[config.mk]
export PLATFORM = asap7
export DESIGN_NAME = urv_mult_serial_flat
export DESIGN_NICKNAME = d
export VERILOG_FILES = /design/src/rtl/urv_mult_serial_pkg.sv /design/src/rtl/urv_mult_serial_if.sv /design/src/rtl/urv_cond_negate.sv /design/src/rtl/urv_mult_serial.sv /design/src/flat_wrapper.sv
export SDC_FILE = /design/constraint.sdc
export NUM_CORES = 1
export LEC_CHECK = 0
export BUFFER_PORTS_ARGS = -buffer_cell BUFx3_ASAP7_75t_R
export CAP_MARGIN = 30
export CORE_ASPECT_RATIO = 1.2
export CORE_MARGIN = 0.75
export CORE_UTILIZATION = 50
export CORNER = BC
export DETAILED_ROUTE_END_ITERATION = 8
export PLACE_DENSITY = 0.69
export SLEW_MARGIN = 10
export SYNTH_ARGS = -nofsm -noshare
export SYNTH_HDL_FRONTEND = slang
export SYNTH_SLANG_ARGS = --single-unit
[constraint.sdc]
# times in ps, capacitances in fF
create_clock -name clk_i -period 1278 [get_ports clk_i]
set_input_delay 63.9 -clock clk_i [delete_from_list [all_inputs] [get_ports clk_i]]
set_output_delay 63.9 -clock clk_i [all_outputs]
set_load 1 [all_outputs]
[src/rtl/urv_mult_serial_pkg.sv]
// Shared constants and small decode helpers for the serial RV32M multiplier.
package urv_mult_serial_pkg;

  // funct3 encodings of the RV32M multiply group
  localparam logic [2:0] FUNC_MUL    = 3'b000;
  localparam logic [2:0] FUNC_MULH   = 3'b001;
  localparam logic [2:0] FUNC_MULHSU = 3'b010;
  localparam logic [2:0] FUNC_MULHU  = 3'b011;

  localparam int STATE_W = 3;

  // rs1 is treated as signed for MUL, MULH and MULHSU
  function automatic logic op_a_signed(input logic [2:0] fun);
    return (fun == FUNC_MUL) || (fun == FUNC_MULH) || (fun == FUNC_MULHSU);
  endfunction

  // rs2 is treated as signed for MUL and MULH only
  function automatic logic op_b_signed(input logic [2:0] fun);
    return (fun == FUNC_MUL) || (fun == FUNC_MULH);
  endfunction

endpackage

[src/rtl/urv_mult_serial_if.sv]
// Decode/execute bus between the pipeline and the serial multiplier.
//
// Handshake: a request is d_valid_i && d_is_multiply_i. The unit accepts it
// only from IDLE and only when x_kill_i is low. x_stall_req_o stays high while
// a request is pending or in flight and drops in the one cycle x_rd_o carries
// the finished result (DONE). x_stall_i keeps the unit in DONE with x_rd_o
// frozen; x_kill_i aborts an in-flight operation but never a finished one.
interface urv_mult_serial_if;
  import urv_mult_serial_pkg::*;

  logic                 x_stall_i;
  logic                 x_kill_i;
  logic                 x_stall_req_o;
  logic                 d_valid_i;
  logic                 d_is_multiply_i;
  logic [31:0]          d_rs1_i;
  logic [31:0]          d_rs2_i;
  logic [2:0]           d_fun_i;
  logic [31:0]          x_rd_o;
  logic [STATE_W-1:0]   dbg_state;

  modport master (
    output x_stall_i, x_kill_i, d_valid_i, d_is_multiply_i,
           d_rs1_i, d_rs2_i, d_fun_i,
    input  x_stall_req_o, x_rd_o, dbg_state
  );

  modport slave (
    input  x_stall_i, x_kill_i, d_valid_i, d_is_multiply_i,
           d_rs1_i, d_rs2_i, d_fun_i,
    output x_stall_req_o, x_rd_o, dbg_state
  );
endinterface

[src/rtl/urv_cond_negate.sv]
// Width-parameterised conditional two's-complement: q = neg ? -d : d.
module urv_cond_negate #(
  parameter int W = 32
) (
  input  logic [W-1:0] d,
  input  logic         neg,
  output logic [W-1:0] q
);

  // 0x80..0 maps onto itself, which callers read as the unsigned magnitude
  assign q = neg ? (~d + {{(W-1){1'b0}}, 1'b1}) : d;

endmodule

[src/rtl/urv_mult_serial.sv]
// Iterative radix-2 shift-add multiplier for RV32M MUL/MULH/MULHSU/MULHU.
// Operands are reduced to magnitudes, multiplied unsigned over 32 cycles and
// the 64-bit product is negated back when exactly one operand was negative.
module urv_mult_serial (
  input  logic              clk_i,
  input  logic              rst_i,
  urv_mult_serial_if.slave  bus
);
  import urv_mult_serial_pkg::*;

  localparam logic [STATE_W-1:0] ST_IDLE = 3'd0;
  localparam logic [STATE_W-1:0] ST_ABS  = 3'd1;
  localparam logic [STATE_W-1:0] ST_ITER = 3'd2;
  localparam logic [STATE_W-1:0] ST_NEG  = 3'd3;
  localparam logic [STATE_W-1:0] ST_DONE = 3'd4;

  logic [STATE_W-1:0] state;
  logic [STATE_W-1:0] state_nxt;

  logic [31:0] a;
  logic [63:0] p;
  logic [4:0]  cnt;
  logic        a_sgn;
  logic        b_sgn;
  logic        hi_sel;
  logic        neg;
  logic [31:0] x_rd;

  logic        start;
  logic        stall_req;
  logic        abs_en;
  logic        iter_en;
  logic        neg_en;

  logic [31:0] a_abs;
  logic [31:0] b_abs;
  logic [63:0] p_signed;
  logic [32:0] sum;

  assign start = bus.d_valid_i && bus.d_is_multiply_i && !bus.x_kill_i && (state == ST_IDLE);

  // During the load the raw rs2 sits in p[31:0]; ABS turns it into |rs2|
  urv_cond_negate #(.W(32)) u_abs_a (.d(a),        .neg(a_sgn), .q(a_abs));
  urv_cond_negate #(.W(32)) u_abs_b (.d(p[31:0]),  .neg(b_sgn), .q(b_abs));
  urv_cond_negate #(.W(64)) u_neg_p (.d(p),        .neg(neg),   .q(p_signed));

  // Single accumulator adder; its carry becomes the new p[63]
  assign sum = {1'b0, p[63:32]} + (p[0] ? {1'b0, a} : 33'd0);

  // State register
  always_ff @(posedge clk_i) begin
    if (rst_i) state <= ST_IDLE;
    else       state <= state_nxt;
  end

  // Next-state logic: kill aborts any in-flight step but not a finished result
  always_comb begin
    state_nxt = state;
    case (state)
      ST_IDLE: if (start) state_nxt = ST_ABS;
      ST_ABS:  state_nxt = bus.x_kill_i ? ST_IDLE : ST_ITER;
      ST_ITER: begin
        if (bus.x_kill_i)      state_nxt = ST_IDLE;
        else if (cnt == 5'd31) state_nxt = ST_NEG;
      end
      ST_NEG:  state_nxt = bus.x_kill_i ? ST_IDLE : ST_DONE;
      ST_DONE: state_nxt = bus.x_stall_i ? ST_DONE : ST_IDLE;
      default: state_nxt = ST_IDLE;
    endcase
  end

  // Output/control decode from the current state
  always_comb begin
    stall_req = bus.d_valid_i && bus.d_is_multiply_i && (state != ST_DONE);
    abs_en    = (state == ST_ABS)  && !bus.x_kill_i;
    iter_en   = (state == ST_ITER) && !bus.x_kill_i;
    neg_en    = (state == ST_NEG)  && !bus.x_kill_i;
  end

  // Datapath: operand capture, magnitude step, shift-add and result select
  always_ff @(posedge clk_i) begin
    if (rst_i) begin
      a      <= 32'h0;
      p      <= 64'h0;
      cnt    <= 5'd0;
      a_sgn  <= 1'b0;
      b_sgn  <= 1'b0;
      hi_sel <= 1'b0;
      neg    <= 1'b0;
      x_rd   <= 32'h0;
    end else if (start) begin
      a      <= bus.d_rs1_i;
      p      <= {32'h0, bus.d_rs2_i};
      hi_sel <= (bus.d_fun_i != FUNC_MUL);
      a_sgn  <= op_a_signed(bus.d_fun_i) && bus.d_rs1_i[31];
      b_sgn  <= op_b_signed(bus.d_fun_i) && bus.d_rs2_i[31];
    end else if (abs_en) begin
      a   <= a_abs;
      p   <= {32'h0, b_abs};
      neg <= a_sgn ^ b_sgn;
      cnt <= 5'd0;
    end else if (iter_en) begin
      p   <= {sum, p[31:1]};
      cnt <= cnt + 5'd1;
    end else if (neg_en) begin
      x_rd <= hi_sel ? p_signed[63:32] : p_signed[31:0];
    end
  end

  assign bus.x_stall_req_o = stall_req;
  assign bus.x_rd_o        = x_rd;
  assign bus.dbg_state     = state;

endmodule
[src/flat_wrapper.sv]
// flat-port wrapper written by rule: the top's interface ports become plain ports
module urv_mult_serial_flat import urv_mult_serial_pkg::*;
  (clk_i, rst_i, bus_x_stall_i, bus_x_kill_i, bus_d_valid_i, bus_d_is_multiply_i, bus_d_rs1_i, bus_d_rs2_i, bus_d_fun_i, bus_x_stall_req_o, bus_x_rd_o, bus_dbg_state);
  urv_mult_serial_if bus_i ();
  input  logic clk_i;
  input  logic rst_i;
  input wire logic [$bits(bus_i.x_stall_i)-1:0] bus_x_stall_i;
  input wire logic [$bits(bus_i.x_kill_i)-1:0] bus_x_kill_i;
  input wire logic [$bits(bus_i.d_valid_i)-1:0] bus_d_valid_i;
  input wire logic [$bits(bus_i.d_is_multiply_i)-1:0] bus_d_is_multiply_i;
  input wire logic [$bits(bus_i.d_rs1_i)-1:0] bus_d_rs1_i;
  input wire logic [$bits(bus_i.d_rs2_i)-1:0] bus_d_rs2_i;
  input wire logic [$bits(bus_i.d_fun_i)-1:0] bus_d_fun_i;
  output wire logic [$bits(bus_i.x_stall_req_o)-1:0] bus_x_stall_req_o;
  output wire logic [$bits(bus_i.x_rd_o)-1:0] bus_x_rd_o;
  output wire logic [$bits(bus_i.dbg_state)-1:0] bus_dbg_state;
  assign bus_i.x_stall_i = bus_x_stall_i;
  assign bus_i.x_kill_i = bus_x_kill_i;
  assign bus_i.d_valid_i = bus_d_valid_i;
  assign bus_i.d_is_multiply_i = bus_d_is_multiply_i;
  assign bus_i.d_rs1_i = bus_d_rs1_i;
  assign bus_i.d_rs2_i = bus_d_rs2_i;
  assign bus_i.d_fun_i = bus_d_fun_i;
  assign bus_x_stall_req_o = bus_i.x_stall_req_o;
  assign bus_x_rd_o = bus_i.x_rd_o;
  assign bus_dbg_state = bus_i.dbg_state;
  urv_mult_serial u_core (.clk_i(clk_i), .rst_i(rst_i), .bus(bus_i));
endmodule
==> impl_table.tex, run 1 <==
\begin{tabular}{lr}
\hline
Metric & Value \\
\hline
\multicolumn{2}{l}{\textbf{GRT}} \\
Largest net degree at the start of global routing & 86 \\
Via count of the first global-routing pass & 12.2k \\
Total routing usage reported by global routing & 0.118 \\
Total congestion overflow after global routing & 0 \\
Global-route wire length before repair & 6.45 mm \\
\multicolumn{2}{l}{\textbf{Run}} \\
Max-cap violation count & 0 \\
\multicolumn{2}{l}{\textbf{Finish}} \\
Syn-to-layout area delta & 5.38\% \\
Final layout net count & 1,582 \\
Fin area & 190 µm² \\
Fraction of layout cells with a size suffix above 1 & 0.425 \\
Count of inserted antenna diode cells & 0 \\
\multicolumn{2}{l}{\textbf{Routing}} \\
M2 Wirelength & 1.68 mm \\
Initial drt markers & 320 \\
M4 wire length & 276 µm \\
Vias & 13.9k \\
M3 routed wirelength & 2.19 mm \\
Number of vias per cell & 8.29 \\
Remaining DRCs & 0 \\
Final WL & 4.20 mm \\
Wire length per cell after detailed routing & 2.51 µm \\
DRT Pass-1 Iters & 4 \\
Remaining antenna violation count & 0 \\
\multicolumn{2}{l}{\textbf{Synth}} \\
Ys flop type & DFFHQNx1\_ASAP7\_75t\_R \\
Share of synthesized flip-flops with an asynchronous set or reset & 0 \\
Sequential-to-total area share from yosys stat & 0.227 \\
Xor/xnor cell area share of the yosys netlist & 0.136 \\
Area fraction of the dominant cell type after synthesis & 0.227 \\
Synth Instances & 1,529 \\
Number of warning messages in the yosys log & 1 \\
Post-synthesis register bit count & 140 \\
Area of the mapped netlist & 180 µm² \\
Main combinational cell family by area after synthesis & compound AO/OA/AOI/OAI gates \\
Compound-gate portion of the synthesized area & 0.282 \\
Number of nets in the synthesized netlist & 1,603 \\
Arithmetic-cell share of the synthesized area counting full adders, half adders and majority gates & 0.0143 \\
Library cells used by synthesis & 40 \\
Post-Synthesis Mean Instance Area & 0.118 µm² \\
Leading post-synthesis cells by cell area & DFFHQNx1\_ASAP7\_75t\_R (23\%), AO21x1\_ASAP7\_75t\_R (7.9\%), XNOR2x2\_ASAP7\_75t\_R (7.8\%) \\
Simple-gate share of the synthesized area & 0.253 \\
Cell taking the most area after synthesis & DFFHQNx1\_ASAP7\_75t\_R \\
\multicolumn{2}{l}{\textbf{CTS}} \\
Number of buffers added to fix hold violations after cts & 0 \\
Clock-pin slew reported for the worst setup and hold paths after clock tree synthesis & 14 ps \\
Clock network latency to the later pin of the worst-skew pair & 65 ps \\
Root cell of the clock tree & BUFx4\_ASAP7\_75t\_R \\
Clock buffers created by TritonCTS & 17 \\
TritonCTS Sinks & 140 \\
H-tree Lvls & 4 \\
Buffers from clock root to sink, at most & 2 \\
Number of buffers inserted to repair setup after CTS & 0 \\
Cells resized by post-CTS repair & 0 \\
TritonCTS clock tree & built \\
\multicolumn{2}{l}{\textbf{Setup path}} \\
Launching point of the worst reg2reg path & u\_core.p[0] \\
Crit Path Max Fanout & 27 \\
Type of destination of the critical path & flop \\
Critical Path AT & 446 ps \\
R2r setup slk & 882 ps \\
Kind of start point of the critical path & flop \\
Family with the most delay on the worst path & simple AND/OR/NAND/NOR gates \\
WS Path Type & flop to flop \\
Critical-path cell list & AND5x2 -> AND5x2 -> AND5x2 -> AND4x1 -> AND4x1 -> AND5x1 -> AO21x1 -> XNOR2x2 -> OA211x2 -> AOI211x1 \\
Count of buffer and inverter cells on the critical path & 0 \\
Slowest Stage Delay on Critical Path & 76 ps \\
Most common cell type on the critical path & AND5x2\_ASAP7\_75t\_R \\
Cell at the slowest stage of the critical path & DFFHQNx2\_ASAP7\_75t\_R \\
Worst path required time & 1328 ps \\
Beginning of the critical path & u\_core.p[0] \\
\multicolumn{2}{l}{\textbf{Timing}} \\
Setup Skew & 4.85 ps \\
Setup Total Neg Slack & 0 ps \\
Final hold violation count & 0 \\
Transition time of the tightest slew-check pin & 223 ps \\
Maximum clock rate & 2520 MHz \\
Setup repair after global routing missed its margin & false \\
Post-layout min period & 396 ps \\
Portion of the clock cycle consumed by the worst path in the final layout & 0.310 \\
Slew margin rel. & 0.304 \\
Max-slew violation count & 0 \\
Number of endpoints failing setup at the final stage & 0 \\
\multicolumn{2}{l}{\textbf{Die}} \\
Die height & 22.3 µm \\
Initial standard-cell utilization of the core & 0.508 \\
\# IOs & 109 \\
Die W & 18.8 µm \\
Area of the die & 419 µm² \\
Area of the core & 355 µm² \\
Row cnt & 76 \\
\multicolumn{2}{l}{\textbf{Power and ir drop}} \\
Peak supply drop & 1.14 mV \\
Leakage dissipation & 0.139 µW \\
Power density normalized to cell area & 2840 nW/µm² \\
\multicolumn{2}{l}{\textbf{Place}} \\
Port bufs & 108 \\
HPWL after DPL & 3.10 mm \\
Placed Area & 183 µm² \\
Routability Congestion & 0.608 \\
\multicolumn{2}{l}{\textbf{Outcome}} \\
Status & finished, final reports clean \\
\multicolumn{2}{l}{\textbf{Worst hold path}} \\
Path class of the lowest-slack min-delay path & input port to flop \\
Worst Min Path Start & bus\_d\_rs1\_i[24] \\
\hline
\end{tabular}
layout make-up:
class | instances | area [µm²]
inverters | 96 | 4.21
clock inverters | 5 | 0.423
clock buffers | 27 | 5.55
repair buffers | 117 | 10.9
multi-input cells | 1136 | 123
fillers | 1902 | 165
flip-flops and latches | 140 | 40.9
well taps | 152 | 4.43
metrics by stage:
step / hold slack, ps / total power (µW) / std cells / util / setup WS [ps]
after floorplan: 39.0 / 329 / 1529 / - / 849
after global placement: 40.6 / 344 / 1638 / 0.516 / 888
after detailed placement: 40.9 / 346 / 1640 / 0.517 / 892
after CTS: 11.0 / 538 / 1672 / 0.534 / 884
after global routing: 11.8 / 550 / 1673 / 0.535 / 876
final: 14.0 / 539 / 1673 / 0.535 / 882
cell usage in the layout (no fill, tap or decap), drive strengths merged, types with 9 or more instances in the layout:
cell type	synthesis	layout
AND3	72	72
OR2	50	50
INV	96	101
MAJ	18	18
OA211	119	119
BUF	157	144
OA21	69	69
OR4	9	9
AO32	28	28
AOI21	19	19
AND5	17	17
AND2	77	77
AOI211	18	18
DFFHQN	140	140
NOR2	93	93
AND4	43	43
AO21	163	163
XNOR2	89	89
OAI21	26	26
NAND2	99	99
XOR2	63	63
OR3	32	32
final timing paths:
kind                           end  depth (start not counted)
max          u_core.bus.x_rd_o[30]                         10
min                   u_core.a[24]                          3
max reg2reg  u_core.bus.x_rd_o[30]                         10
min reg2reg   u_core.bus.x_rd_o[0]                          1
report_power, final:
group	total (µW)	leakage (µW)	internal [µW]	switching, µW
Sequential	192	0.0231	176	16.3
Combinational	150	0.110	82.4	68.0
Clock	196	0.00560	124	72.5
tightest hold or removal path, cell delays in order:
cell                 delay, ps
BUFx3_ASAP7_75t_R           11
AOI22x1_ASAP7_75t_R          7
AOI21x1_ASAP7_75t_R          7
logic make-up after synthesis:
group,after synthesis
and+or+nand+nor,498
AOI/OAI and AO/OA,467
buffers and inverters,253
xor gates and xnor gates,152
DFF,140
adders and majority gates,19
cells in the mapped netlist, drive strengths merged (4+ instances only):
master and instances:
AO21 163, BUF 157, DFFHQN 140, OA211 119
NAND2 99, INV 96, NOR2 93, XNOR2 89
AND2 77, AND3 72, OA21 69, XOR2 63
OR2 50, AND4 43, OR3 32, AO32 28
OAI21 26, AOI21 19, AOI211 18, MAJ 18
AND5 17, OR4 9, AO221 6, OAI22 6
OR5 5, AOI221 4
registers in the layout (all words and copies together) (netlist names):
register and count:
u_core.b_sgn 1, u_core.a_sgn 1, u_core.p 64, u_core.bus.dbg_state 3, u_core.hi_sel 1, u_core.neg 1
u_core.a 32, u_core.bus.x_rd_o 32, u_core.cnt 5
per-layer routing:
metal,share of wire,global-route usage,vias up
M1,-,-,5295
M2,0.40,0.279,7831
M3,0.52,0.254,699
M4,0.066,0.0176,51
M5,0.012,0.0193,0
M6,0,0,0
M7,0,0,-
No activity file was read; power rests on OpenSTA's default activity.
==> run 2: changes to the inputs <==
- ABC_AREA: default -> 1
- clock period: 1278 -> 410 ps (I/O delays scaled with it)
==> impl_table.tex, run 2 <==
\begin{tabular}{lr}
\hline
Metric & Value \\
\hline
\multicolumn{2}{l}{\textbf{Outcome}} \\
Status & finished, final reports clean (unchanged) \\
\multicolumn{2}{l}{\textbf{Die}} \\
Area of the die & 471 µm² (was 419 µm²) \\
Die height & 23.6 µm (was 22.3 µm) \\
Area of the core & 403 µm² (was 355 µm²) \\
Initial standard-cell utilization of the core & 0.506 (was 0.508) \\
\# IOs & 109 (unchanged) \\
Die W & 19.9 µm (was 18.8 µm) \\
Row cnt & 81 (was 76) \\
\multicolumn{2}{l}{\textbf{Setup path}} \\
Depth of the worst register-to-register path & 13 (was 10) \\
Critical Path AT & 363 ps (was 446 ps) \\
Type of destination of the critical path & flop (unchanged) \\
Crit Path Max Fanout & 30 (was 27) \\
WS Path Type & flop to flop (unchanged) \\
Slowest Stage Delay on Critical Path & 59 ps (was 76 ps) \\
Cell at the slowest stage of the critical path & DFFHQNx1\_ASAP7\_75t\_R (was DFFHQNx2\_ASAP7\_75t\_R) \\
Launching point of the worst reg2reg path & u\_core.p[0] (unchanged) \\
Most common cell type on the critical path & NAND2x1\_ASAP7\_75t\_R (was AND5x2\_ASAP7\_75t\_R) \\
Kind of start point of the critical path & flop (unchanged) \\
Worst path required time & 459 ps (was 1328 ps) \\
Critical-path cell list & BUFx3 -> NOR2x1 -> AND2x2 -> NOR2x1 -> NAND2x1 -> INVx1 -> NAND2x1 -> INVx1 -> AND2x2 -> NAND2x1 -> AOI21x1 -> OR2x2 -> AOI21x1 (was AND5x2 -> AND5x2 -> AND5x2 -> AND4x1 -> AND4x1 -> AND5x1 -> AO21x1 -> XNOR2x2 -> OA211x2 -> AOI211x1) \\
Family with the most delay on the worst path & simple AND/OR/NAND/NOR gates (unchanged) \\
Endpoint of the lowest-slack register-to-register path & u\_core.p[55] (was u\_core.bus.x\_rd\_o[30]) \\
R2r setup slk & 96 ps (was 882 ps) \\
Count of buffer and inverter cells on the critical path & 3 (was 0) \\
\multicolumn{2}{l}{\textbf{Timing}} \\
Number of endpoints failing setup at the final stage & 0 (unchanged) \\
Max-slew violation count & 0 (unchanged) \\
Portion of the clock cycle consumed by the worst path in the final layout & 0.766 (was 0.310) \\
Post-layout min period & 314 ps (was 396 ps) \\
Transition time of the tightest slew-check pin & 170 ps (was 223 ps) \\
Setup Total Neg Slack & 0 ps (unchanged) \\
Setup Skew & 5.69 ps (was 4.85 ps) \\
Final hold violation count & 0 (unchanged) \\
Setup repair after global routing missed its margin & false (unchanged) \\
Slew margin rel. & 0.468 (was 0.304) \\
Maximum clock rate & 3180 MHz (was 2520 MHz) \\
\multicolumn{2}{l}{\textbf{Place}} \\
Placed Area & 212 µm² (was 183 µm²) \\
Routability Congestion & 0.690 (was 0.608) \\
Number of placed instances with taps included & 2,067 (was 1,640) \\
HPWL after DPL & 4.22 mm (was 3.10 mm) \\
Port bufs & 108 (unchanged) \\
\multicolumn{2}{l}{\textbf{Synth}} \\
Simple-gate share of the synthesized area & 0.308 (was 0.253) \\
Post-synthesis register bit count & 140 (unchanged) \\
Share of synthesized flip-flops with an asynchronous set or reset & 0 (unchanged) \\
Number of nets in the synthesized netlist & 1,948 (was 1,603) \\
Sequential-to-total area share from yosys stat & 0.200 (was 0.227) \\
Xor/xnor cell area share of the yosys netlist & 0.0480 (was 0.136) \\
Arithmetic-cell share of the synthesized area counting full adders, half adders and majority gates & 0.00100 (was 0.0143) \\
Area fraction of the dominant cell type after synthesis & 0.200 (was 0.227) \\
Synth Instances & 1,874 (was 1,529) \\
Cell taking the most area after synthesis & DFFHQNx1\_ASAP7\_75t\_R (unchanged) \\
Main combinational cell family by area after synthesis & compound AO/OA/AOI/OAI gates (unchanged) \\
Most instantiated cells after synthesis & INVx1\_ASAP7\_75t\_R (251), NOR2x1\_ASAP7\_75t\_R (188), AOI21x1\_ASAP7\_75t\_R (185), AO21x1\_ASAP7\_75t\_R (182), NAND2x1\_ASAP7\_75t\_R (182) (was AO21x1\_ASAP7\_75t\_R (163), BUFx2\_ASAP7\_75t\_R (152), DFFHQNx1\_ASAP7\_75t\_R (140), OA211x2\_ASAP7\_75t\_R (119), NAND2x1\_ASAP7\_75t\_R (99)) \\
Post-Synthesis Mean Instance Area & 0.109 µm² (was 0.118 µm²) \\
Area of the mapped netlist & 204 µm² (was 180 µm²) \\
Ys flop type & DFFHQNx1\_ASAP7\_75t\_R (unchanged) \\
Number of warning messages in the yosys log & 1 (unchanged) \\
Leading post-synthesis cells by cell area & DFFHQNx1\_ASAP7\_75t\_R (20\%), AOI21x1\_ASAP7\_75t\_R (11\%), OA21x2\_ASAP7\_75t\_R (8.2\%) (was DFFHQNx1\_ASAP7\_75t\_R (23\%), AO21x1\_ASAP7\_75t\_R (7.9\%), XNOR2x2\_ASAP7\_75t\_R (7.8\%)) \\
Compound-gate portion of the synthesized area & 0.346 (was 0.282) \\
Most instantiated library cell after synthesis & INVx1\_ASAP7\_75t\_R (was AO21x1\_ASAP7\_75t\_R) \\
Library cells used by synthesis & 43 (was 40) \\
\multicolumn{2}{l}{\textbf{CTS}} \\
Number of buffers inserted to repair setup after CTS & 0 (unchanged) \\
TritonCTS clock tree & built (unchanged) \\
H-tree Lvls & 4 (unchanged) \\
Clock-pin slew reported for the worst setup and hold paths after clock tree synthesis & 13 ps (was 14 ps) \\
Buffers from clock root to sink, at most & 2 (unchanged) \\
Clock buffers created by TritonCTS & 17 (unchanged) \\
Root cell of the clock tree & BUFx8\_ASAP7\_75t\_R (was BUFx4\_ASAP7\_75t\_R) \\
TritonCTS Sinks & 140 (unchanged) \\
Clock network latency to the later pin of the worst-skew pair & 62 ps (was 65 ps) \\
\multicolumn{2}{l}{\textbf{Power and ir drop}} \\
Tot Pwr & 2100 µW (was 539 µW) \\
Leakage dissipation & 0.162 µW (was 0.139 µW) \\
Power density normalized to cell area & 9150 nW/µm² (was 2840 nW/µm²) \\
Peak supply drop & 5.31 mV (was 1.14 mV) \\
\multicolumn{2}{l}{\textbf{Finish}} \\
Most frequent cells in the layout & INVx1\_ASAP7\_75t\_R (250), NOR2x1\_ASAP7\_75t\_R (187), AOI21x1\_ASAP7\_75t\_R (185) (was AO21x1\_ASAP7\_75t\_R (162), DFFHQNx1\_ASAP7\_75t\_R (138), OA211x2\_ASAP7\_75t\_R (119)) \\
Fraction of layout cells with a size suffix above 1 & 0.322 (was 0.425) \\
Number of standard cells in the final layout excluding fillers & 2,222 (was 1,673) \\
Most frequent standard cell in the layout excluding fill and tap cells & INVx1\_ASAP7\_75t\_R (was AO21x1\_ASAP7\_75t\_R) \\
Fin area & 230 µm² (was 190 µm²) \\
Syn-to-layout area delta & 12.6\% (was 5.38\%) \\
Final layout net count & 2,121 (was 1,582) \\
Number of flip-flops under the largest register name & 64 (unchanged) \\
Most flop-heavy register & u\_core.p (unchanged) \\
Count of inserted antenna diode cells & 0 (unchanged) \\
\multicolumn{2}{l}{\textbf{Routing}} \\
Remaining DRCs & 0 (unchanged) \\
Wire length per cell after detailed routing & 2.42 µm (was 2.51 µm) \\
Vias & 16.5k (was 13.9k) \\
M2 Wirelength & 1.83 mm (was 1.68 mm) \\
Remaining antenna violation count & 0 (unchanged) \\
Number of vias per cell & 7.44 (was 8.29) \\
Initial drt markers & 292 (was 320) \\
M4 wire length & 447 µm (was 276 µm) \\
DRT Pass-1 Iters & 4 (unchanged) \\
M3 routed wirelength & 2.96 mm (was 2.19 mm) \\
Final WL & 5.39 mm (was 4.20 mm) \\
\multicolumn{2}{l}{\textbf{Run}} \\
Max-cap violation count & 0 (unchanged) \\
\multicolumn{2}{l}{\textbf{Worst hold path}} \\
Path class of the lowest-slack min-delay path & input port to flop (unchanged) \\
Endpoint of the worst hold path & u\_core.p[20] (was u\_core.a[24]) \\
Hold Path Cell Cnt & 4 (was 3) \\
Worst Min Path Start & bus\_d\_rs2\_i[20] (was bus\_d\_rs1\_i[24]) \\
\multicolumn{2}{l}{\textbf{GRT}} \\
Global-route wire length before repair & 8.13 mm (was 6.45 mm) \\
Largest net degree at the start of global routing & 71 (was 86) \\
Total congestion overflow after global routing & 0 (unchanged) \\
Via count of the first global-routing pass & 15.5k (was 12.2k) \\
Total routing usage reported by global routing & 0.139 (was 0.118) \\
\hline
\end{tabular}
==> run 2: changes by cell type in the layout (fill, tap and decap cells not counted), sizes merged, moves of 79 or more <==
cell	previous run	this run
BUF	144	276
INV	101	267
AOI21	19	185
OA21	69	163
OAI21	26	105
NAND2	99	201
XNOR2	89	3
NOR2	93	207
OA211	119	8
==> run 2: worst max path at each step <==
stage          depth (start not counted)  slack, ps           end        start
2_1_floorplan                         12        135  u_core.p[43]  u_core.p[0]
3_3_place_gp                          11        104  u_core.p[44]  u_core.p[0]
3_5_place_dp                          11         99  u_core.p[44]  u_core.p[0]
5_1_grt                               13         87  u_core.p[55]  u_core.p[0]
4_1_cts                               11        100  u_core.p[44]  u_core.p[0]
6_report                              13         96  u_core.p[55]  u_core.p[0]
==> run 2: what timing repair did <==
item	4_1_cts	5_1_grt
hold buffers	122	0
resized for setup	0	0
endpoints found under the hold margin	69	0
==> run 2: routing by layer <==
layer  part of all wire  track usage
M2                 0.34        0.285
M3                 0.55        0.322
M4                0.083       0.0280
M5                0.027       0.0310
M6                    0            0
M7                    0            0
==> run 2: worst reg2reg max path, stage by stage (launching register included) <==
cell,delay (ps)
DFFHQNx1_ASAP7_75t_R,59
BUFx3_ASAP7_75t_R,41
NOR2x1_ASAP7_75t_R,32
AND2x2_ASAP7_75t_R,22
NOR2x1_ASAP7_75t_R,19
NAND2x1_ASAP7_75t_R,22
INVx1_ASAP7_75t_R,11
NAND2x1_ASAP7_75t_R,13
INVx1_ASAP7_75t_R,11
AND2x2_ASAP7_75t_R,19
NAND2x1_ASAP7_75t_R,11
AOI21x1_ASAP7_75t_R,14
OR2x2_ASAP7_75t_R,20
AOI21x1_ASAP7_75t_R,8
==> run 2: kinds of logic (layout without fill, tap and decap cells) <==
kind of cell,after synthesis,count (layout)
AO/OA/AOI/OAI,667,667
XOR/XNOR,61,61
adder cells (fa/ha/maj),1,1
buffers and inverters,358,544
flip-flops,140,140
AND/OR/NAND/NOR,647,647
==> run 2: per-stage QoR <==
step | worst slack (ps) | hold slack [ps] | utilization
finish | 95.9 | 1.67 | 0.570
global route | 86.6 | 0.0450 | 0.570
CTS | 99.6 | 0.187 | 0.570
detailed placement | 99.0 | 37.5 | 0.527
global placement | 104 | 37.3 | 0.526
floorplan | 135 | 24.7 | -
==> run 2: area by class of cell <==
cell class	count	area, µm²
Inverter	261	11.6
Tap cell	162	4.72
Clock inverter	7	0.904
Clock buffer	25	7.44
Fill cell	2254	173
Multi-Input combinational cell	1376	144
Timing Repair Buffer	251	20.7
Sequential cell	140	40.8
==> run 2: report_power, final <==
group	leakage [µW]	total (µW)	switching (µW)	internal (µW)
registers	0.0231	581	33.7	547
logic	0.131	718	411	307
clock network	0.00801	802	270	532
total	0.162	2100	715	1390
==> run 3: changes to the inputs <==
- ABC_AREA: 1 -> 0
- PLACE_DENSITY: 0.69 -> 0.72
- clock period: 410 -> 270 ps (I/O delays scaled with it)
==> impl_table.tex, run 3 (same netlist as run 1, synthesis figures left out) <==
\begin{tabular}{lr}
\hline
Metric & Value \\
\hline
\multicolumn{2}{l}{\textbf{Finish}} \\
Most frequent cells in the layout & BUFx3\_ASAP7\_75t\_R (368), BUFx2\_ASAP7\_75t\_R (169), AO21x1\_ASAP7\_75t\_R (162) (was INVx1\_ASAP7\_75t\_R (250), NOR2x1\_ASAP7\_75t\_R (187), AOI21x1\_ASAP7\_75t\_R (185)) \\
Count of inserted antenna diode cells & 0 (unchanged) \\
Most flop-heavy register & u\_core.p (unchanged) \\
Area used by multi-input combinational logic & 126 µm² (was 144 µm²) \\
Syn-to-layout area delta & 27.3\% (was 12.6\%) \\
Number of standard cells in the final layout excluding fillers & 2,120 (was 2,222) \\
Seq. cell area & 40.9 µm² (was 40.8 µm²) \\
Fraction of layout cells with a size suffix above 1 & 0.565 (was 0.322) \\
Final layout net count & 2,030 (was 2,121) \\
Fill cell total of the finished layout & 1,841 (was 2,254) \\
Number of flip-flops under the largest register name & 64 (unchanged) \\
Most frequent standard cell in the layout excluding fill and tap cells & BUFx3\_ASAP7\_75t\_R (was INVx1\_ASAP7\_75t\_R) \\
\multicolumn{2}{l}{\textbf{CTS}} \\
Root cell of the clock tree & BUFx4\_ASAP7\_75t\_R (was BUFx8\_ASAP7\_75t\_R) \\
Buffers from clock root to sink, at most & 2 (unchanged) \\
Clock network latency to the later pin of the worst-skew pair & 65 ps (was 62 ps) \\
TritonCTS Sinks & 140 (unchanged) \\
H-tree Lvls & 4 (unchanged) \\
Clock buffers created by TritonCTS & 17 (unchanged) \\
TritonCTS clock tree & built (unchanged) \\
Clock-pin slew reported for the worst setup and hold paths after clock tree synthesis & 13 ps (about the same) \\
\multicolumn{2}{l}{\textbf{Timing}} \\
Post-route setup slack & -35.9 ps (was 95.9 ps) \\
Setup repair after global routing missed its margin & true (was false) \\
Maximum clock rate & 3270 MHz (was 3180 MHz) \\
Slew margin rel. & 0.529 (was 0.468) \\
Transition time of the tightest slew-check pin & 151 ps (was 170 ps) \\
Worst slack on hold paths & 2.31 ps (was 1.67 ps) \\
Final hold violation count & 0 (unchanged) \\
Post-layout min period & 306 ps (was 314 ps) \\
Setup Total Neg Slack & -1076 ps (was 0 ps) \\
Max-slew violation count & 0 (unchanged) \\
Setup Skew & 4.65 ps (was 5.69 ps) \\
Portion of the clock cycle consumed by the worst path in the final layout & 1.13 (was 0.766) \\
Number of endpoints failing setup at the final stage & 51 (was 0) \\
\multicolumn{2}{l}{\textbf{Routing}} \\
Number of vias per cell & 7.46 (was 7.44) \\
Remaining antenna violation count & 0 (unchanged) \\
Final WL & 4.59 mm (was 5.39 mm) \\
DRT Pass-1 Iters & 4 (unchanged) \\
Vias & 15.8k (was 16.5k) \\
Wire length per cell after detailed routing & 2.17 µm (was 2.42 µm) \\
Initial drt markers & 374 (was 292) \\
Remaining DRCs & 0 (unchanged) \\
\multicolumn{2}{l}{\textbf{Setup path}} \\
Number of stages on the worst setup path & 13 (unchanged) \\
Worst setup path end & u\_core.p[63] (was u\_core.p[55]) \\
Depth of the worst register-to-register path & 13 (unchanged) \\
Beginning of the critical path & u\_core.p[0] (unchanged) \\
Slowest Stage Delay on Critical Path & 43 ps (was 59 ps) \\
WS Path Type & flop to flop (unchanged) \\
Crit Path Max Fanout & 5 (was 30) \\
Launching point of the worst reg2reg path & u\_core.p[0] (unchanged) \\
Type of destination of the critical path & flop (unchanged) \\
Critical Path AT & 362 ps (was 363 ps) \\
Cell at the slowest stage of the critical path & DFFHQNx2\_ASAP7\_75t\_R (was DFFHQNx1\_ASAP7\_75t\_R) \\
Family with the most delay on the worst path & compound AO/OA/AOI/OAI gates (was simple AND/OR/NAND/NOR gates) \\
Kind of start point of the critical path & flop (unchanged) \\
Endpoint of the lowest-slack register-to-register path & u\_core.p[63] (was u\_core.p[55]) \\
R2r setup slk & -36 ps (was 96 ps) \\
Critical-path cell list & BUFx6f -> OR2x2 -> FAx1 -> INVx1 -> AO21x1 -> AO221x1 -> AO21x1 -> AOI21x1 -> AO21x1 -> AO21x1 -> AO21x2 -> AND4x1 -> OA211x2 (was BUFx3 -> NOR2x1 -> AND2x2 -> NOR2x1 -> NAND2x1 -> INVx1 -> NAND2x1 -> INVx1 -> AND2x2 -> NAND2x1 -> AOI21x1 -> OR2x2 -> AOI21x1) \\
Count of buffer and inverter cells on the critical path & 2 (was 3) \\
Worst path required time & 326 ps (was 459 ps) \\
Most common cell type on the critical path & AO21x1\_ASAP7\_75t\_R (was NAND2x1\_ASAP7\_75t\_R) \\
\multicolumn{2}{l}{\textbf{Worst hold path}} \\
Path class of the lowest-slack min-delay path & input port to flop (unchanged) \\
Worst Min Path Start & bus\_d\_rs2\_i[16] (was bus\_d\_rs2\_i[20]) \\
\multicolumn{2}{l}{\textbf{GRT}} \\
Largest net degree at the start of global routing & 56 (was 71) \\
Total congestion overflow after global routing & 0 (unchanged) \\
Via count of the first global-routing pass & 14.6k (was 15.5k) \\
Total routing usage reported by global routing & 0.130 (was 0.139) \\
Global-route wire length before repair & 7.14 mm (was 8.13 mm) \\
\multicolumn{2}{l}{\textbf{Power and ir drop}} \\
Power density normalized to cell area & 11,600 nW/µm² (was 9150 nW/µm²) \\
Leakage dissipation & 0.185 µW (was 0.162 µW) \\
Peak supply drop & 4.72 mV (was 5.31 mV) \\
\multicolumn{2}{l}{\textbf{Die}} \\
Area of the die & 419 µm² (was 471 µm²) \\
Initial standard-cell utilization of the core & 0.508 (was 0.506) \\
Die height & 22.3 µm (was 23.6 µm) \\
Area of the core & 355 µm² (was 403 µm²) \\
\# IOs & 109 (unchanged) \\
Row cnt & 76 (was 81) \\
Die W & 18.8 µm (was 19.9 µm) \\
\multicolumn{2}{l}{\textbf{Run}} \\
Max-cap violation count & 0 (unchanged) \\
\multicolumn{2}{l}{\textbf{Place}} \\
Number of placed instances with taps included & 1,893 (was 2,067) \\
Post-Place Setup Slack & -42.8 ps (was 99.0 ps) \\
HPWL after DPL & 3.45 mm (was 4.22 mm) \\
Port bufs & 108 (unchanged) \\
Routability Congestion & 0.654 (was 0.690) \\
\multicolumn{2}{l}{\textbf{Outcome}} \\
Status & complete, but fails checks (was finished, final reports clean) \\
Violated checks & negative setup slack \\
\hline
\end{tabular}
==> run 3: cell types whose count changed in the layout (fill, tap and decap cells not counted), sizes merged, moves of 94 or more <==
| cell | previous run | this run |
|---|---|---|
| AOI21 | 185 | 19 |
| OA21 | 163 | 69 |
| INV | 267 | 104 |
| BUF | 276 | 588 |
| OA211 | 8 | 119 |
| NOR2 | 207 | 93 |
| NAND2 | 201 | 99 |
==> run 3: repair_timing <==
item / 4_1_cts / 5_1_grt
hold buffers: 168 / 0
setup buffers: 11 / 21
endpoints found under the hold margin: 84 / 0
setup endpoints to repair: 63 / 81
resized for setup: 19 / 29
gates cloned: 0 / 1
pin swaps: 28 / 35
==> run 3: final cells by class <==
type,instances,area share
clock buffers,23,0.0186
clock inverters,8,0.00299
inverters,96,0.0184
multi-input cells,1136,0.548
flip-flops and latches,140,0.178
well taps,152,0.0193
repair buffers,565,0.215
==> run 3: through the flow <==
| stage | cell area, µm² | total power [µW] | util |
|---|---|---|---|
| 2_1_floorplan | 182 | 1570 | - |
| 3_5_place_dp | 207 | 1780 | 0.583 |
| 6_report | 229 | 2670 | 0.646 |
| 5_1_grt | 229 | 2730 | 0.646 |
| 3_3_place_gp | 207 | 1770 | 0.583 |
| 4_1_cts | 226 | 2620 | 0.637 |
==> run 3: power by group <==
| part | total [µW] | leakage [µW] | switching (µW) | internal (µW) |
|---|---|---|---|---|
| Clock | 795 | 0.00447 | 345 | 450 |
| Combinational | 1020 | 0.157 | 438 | 579 |
| Sequential | 858 | 0.0231 | 26.8 | 831 |
| Total | 2670 | 0.185 | 809 | 1860 |
==> run 3: how the worst min path moves through the flow <==
stage	end	slack (ps)	cells past startpoint
floorplan	u_core.a[24]	17	2
global route	u_core.a[0]	0.8	5
detailed placement	u_core.a[24]	31	3
finish	u_core.p[16]	2	6
CTS	u_core.a_sgn	0.4	6
global placement	u_core.a[24]	30	3
==> run 3: metal layers <==
metal / GRT usage / routed length [µm]
M7: 0 / 0
M6: 0 / 1
M5: 0.0339 / 129
M4: 0.0234 / 390
M3: 0.287 / 2440
M2: 0.280 / 1640
==> run 3: worst reg2reg max path, stage by stage, from the launching register on <==
cell	delay (ps)
DFFHQNx2_ASAP7_75t_R	43
BUFx6f_ASAP7_75t_R	18
OR2x2_ASAP7_75t_R	20
FAx1_ASAP7_75t_R	21
INVx1_ASAP7_75t_R	19
AO21x1_ASAP7_75t_R	18
AO221x1_ASAP7_75t_R	24
AO21x1_ASAP7_75t_R	19
AOI21x1_ASAP7_75t_R	17
AO21x1_ASAP7_75t_R	19
AO21x1_ASAP7_75t_R	19
AO21x2_ASAP7_75t_R	19
AND4x1_ASAP7_75t_R	23
OA211x2_ASAP7_75t_R	19
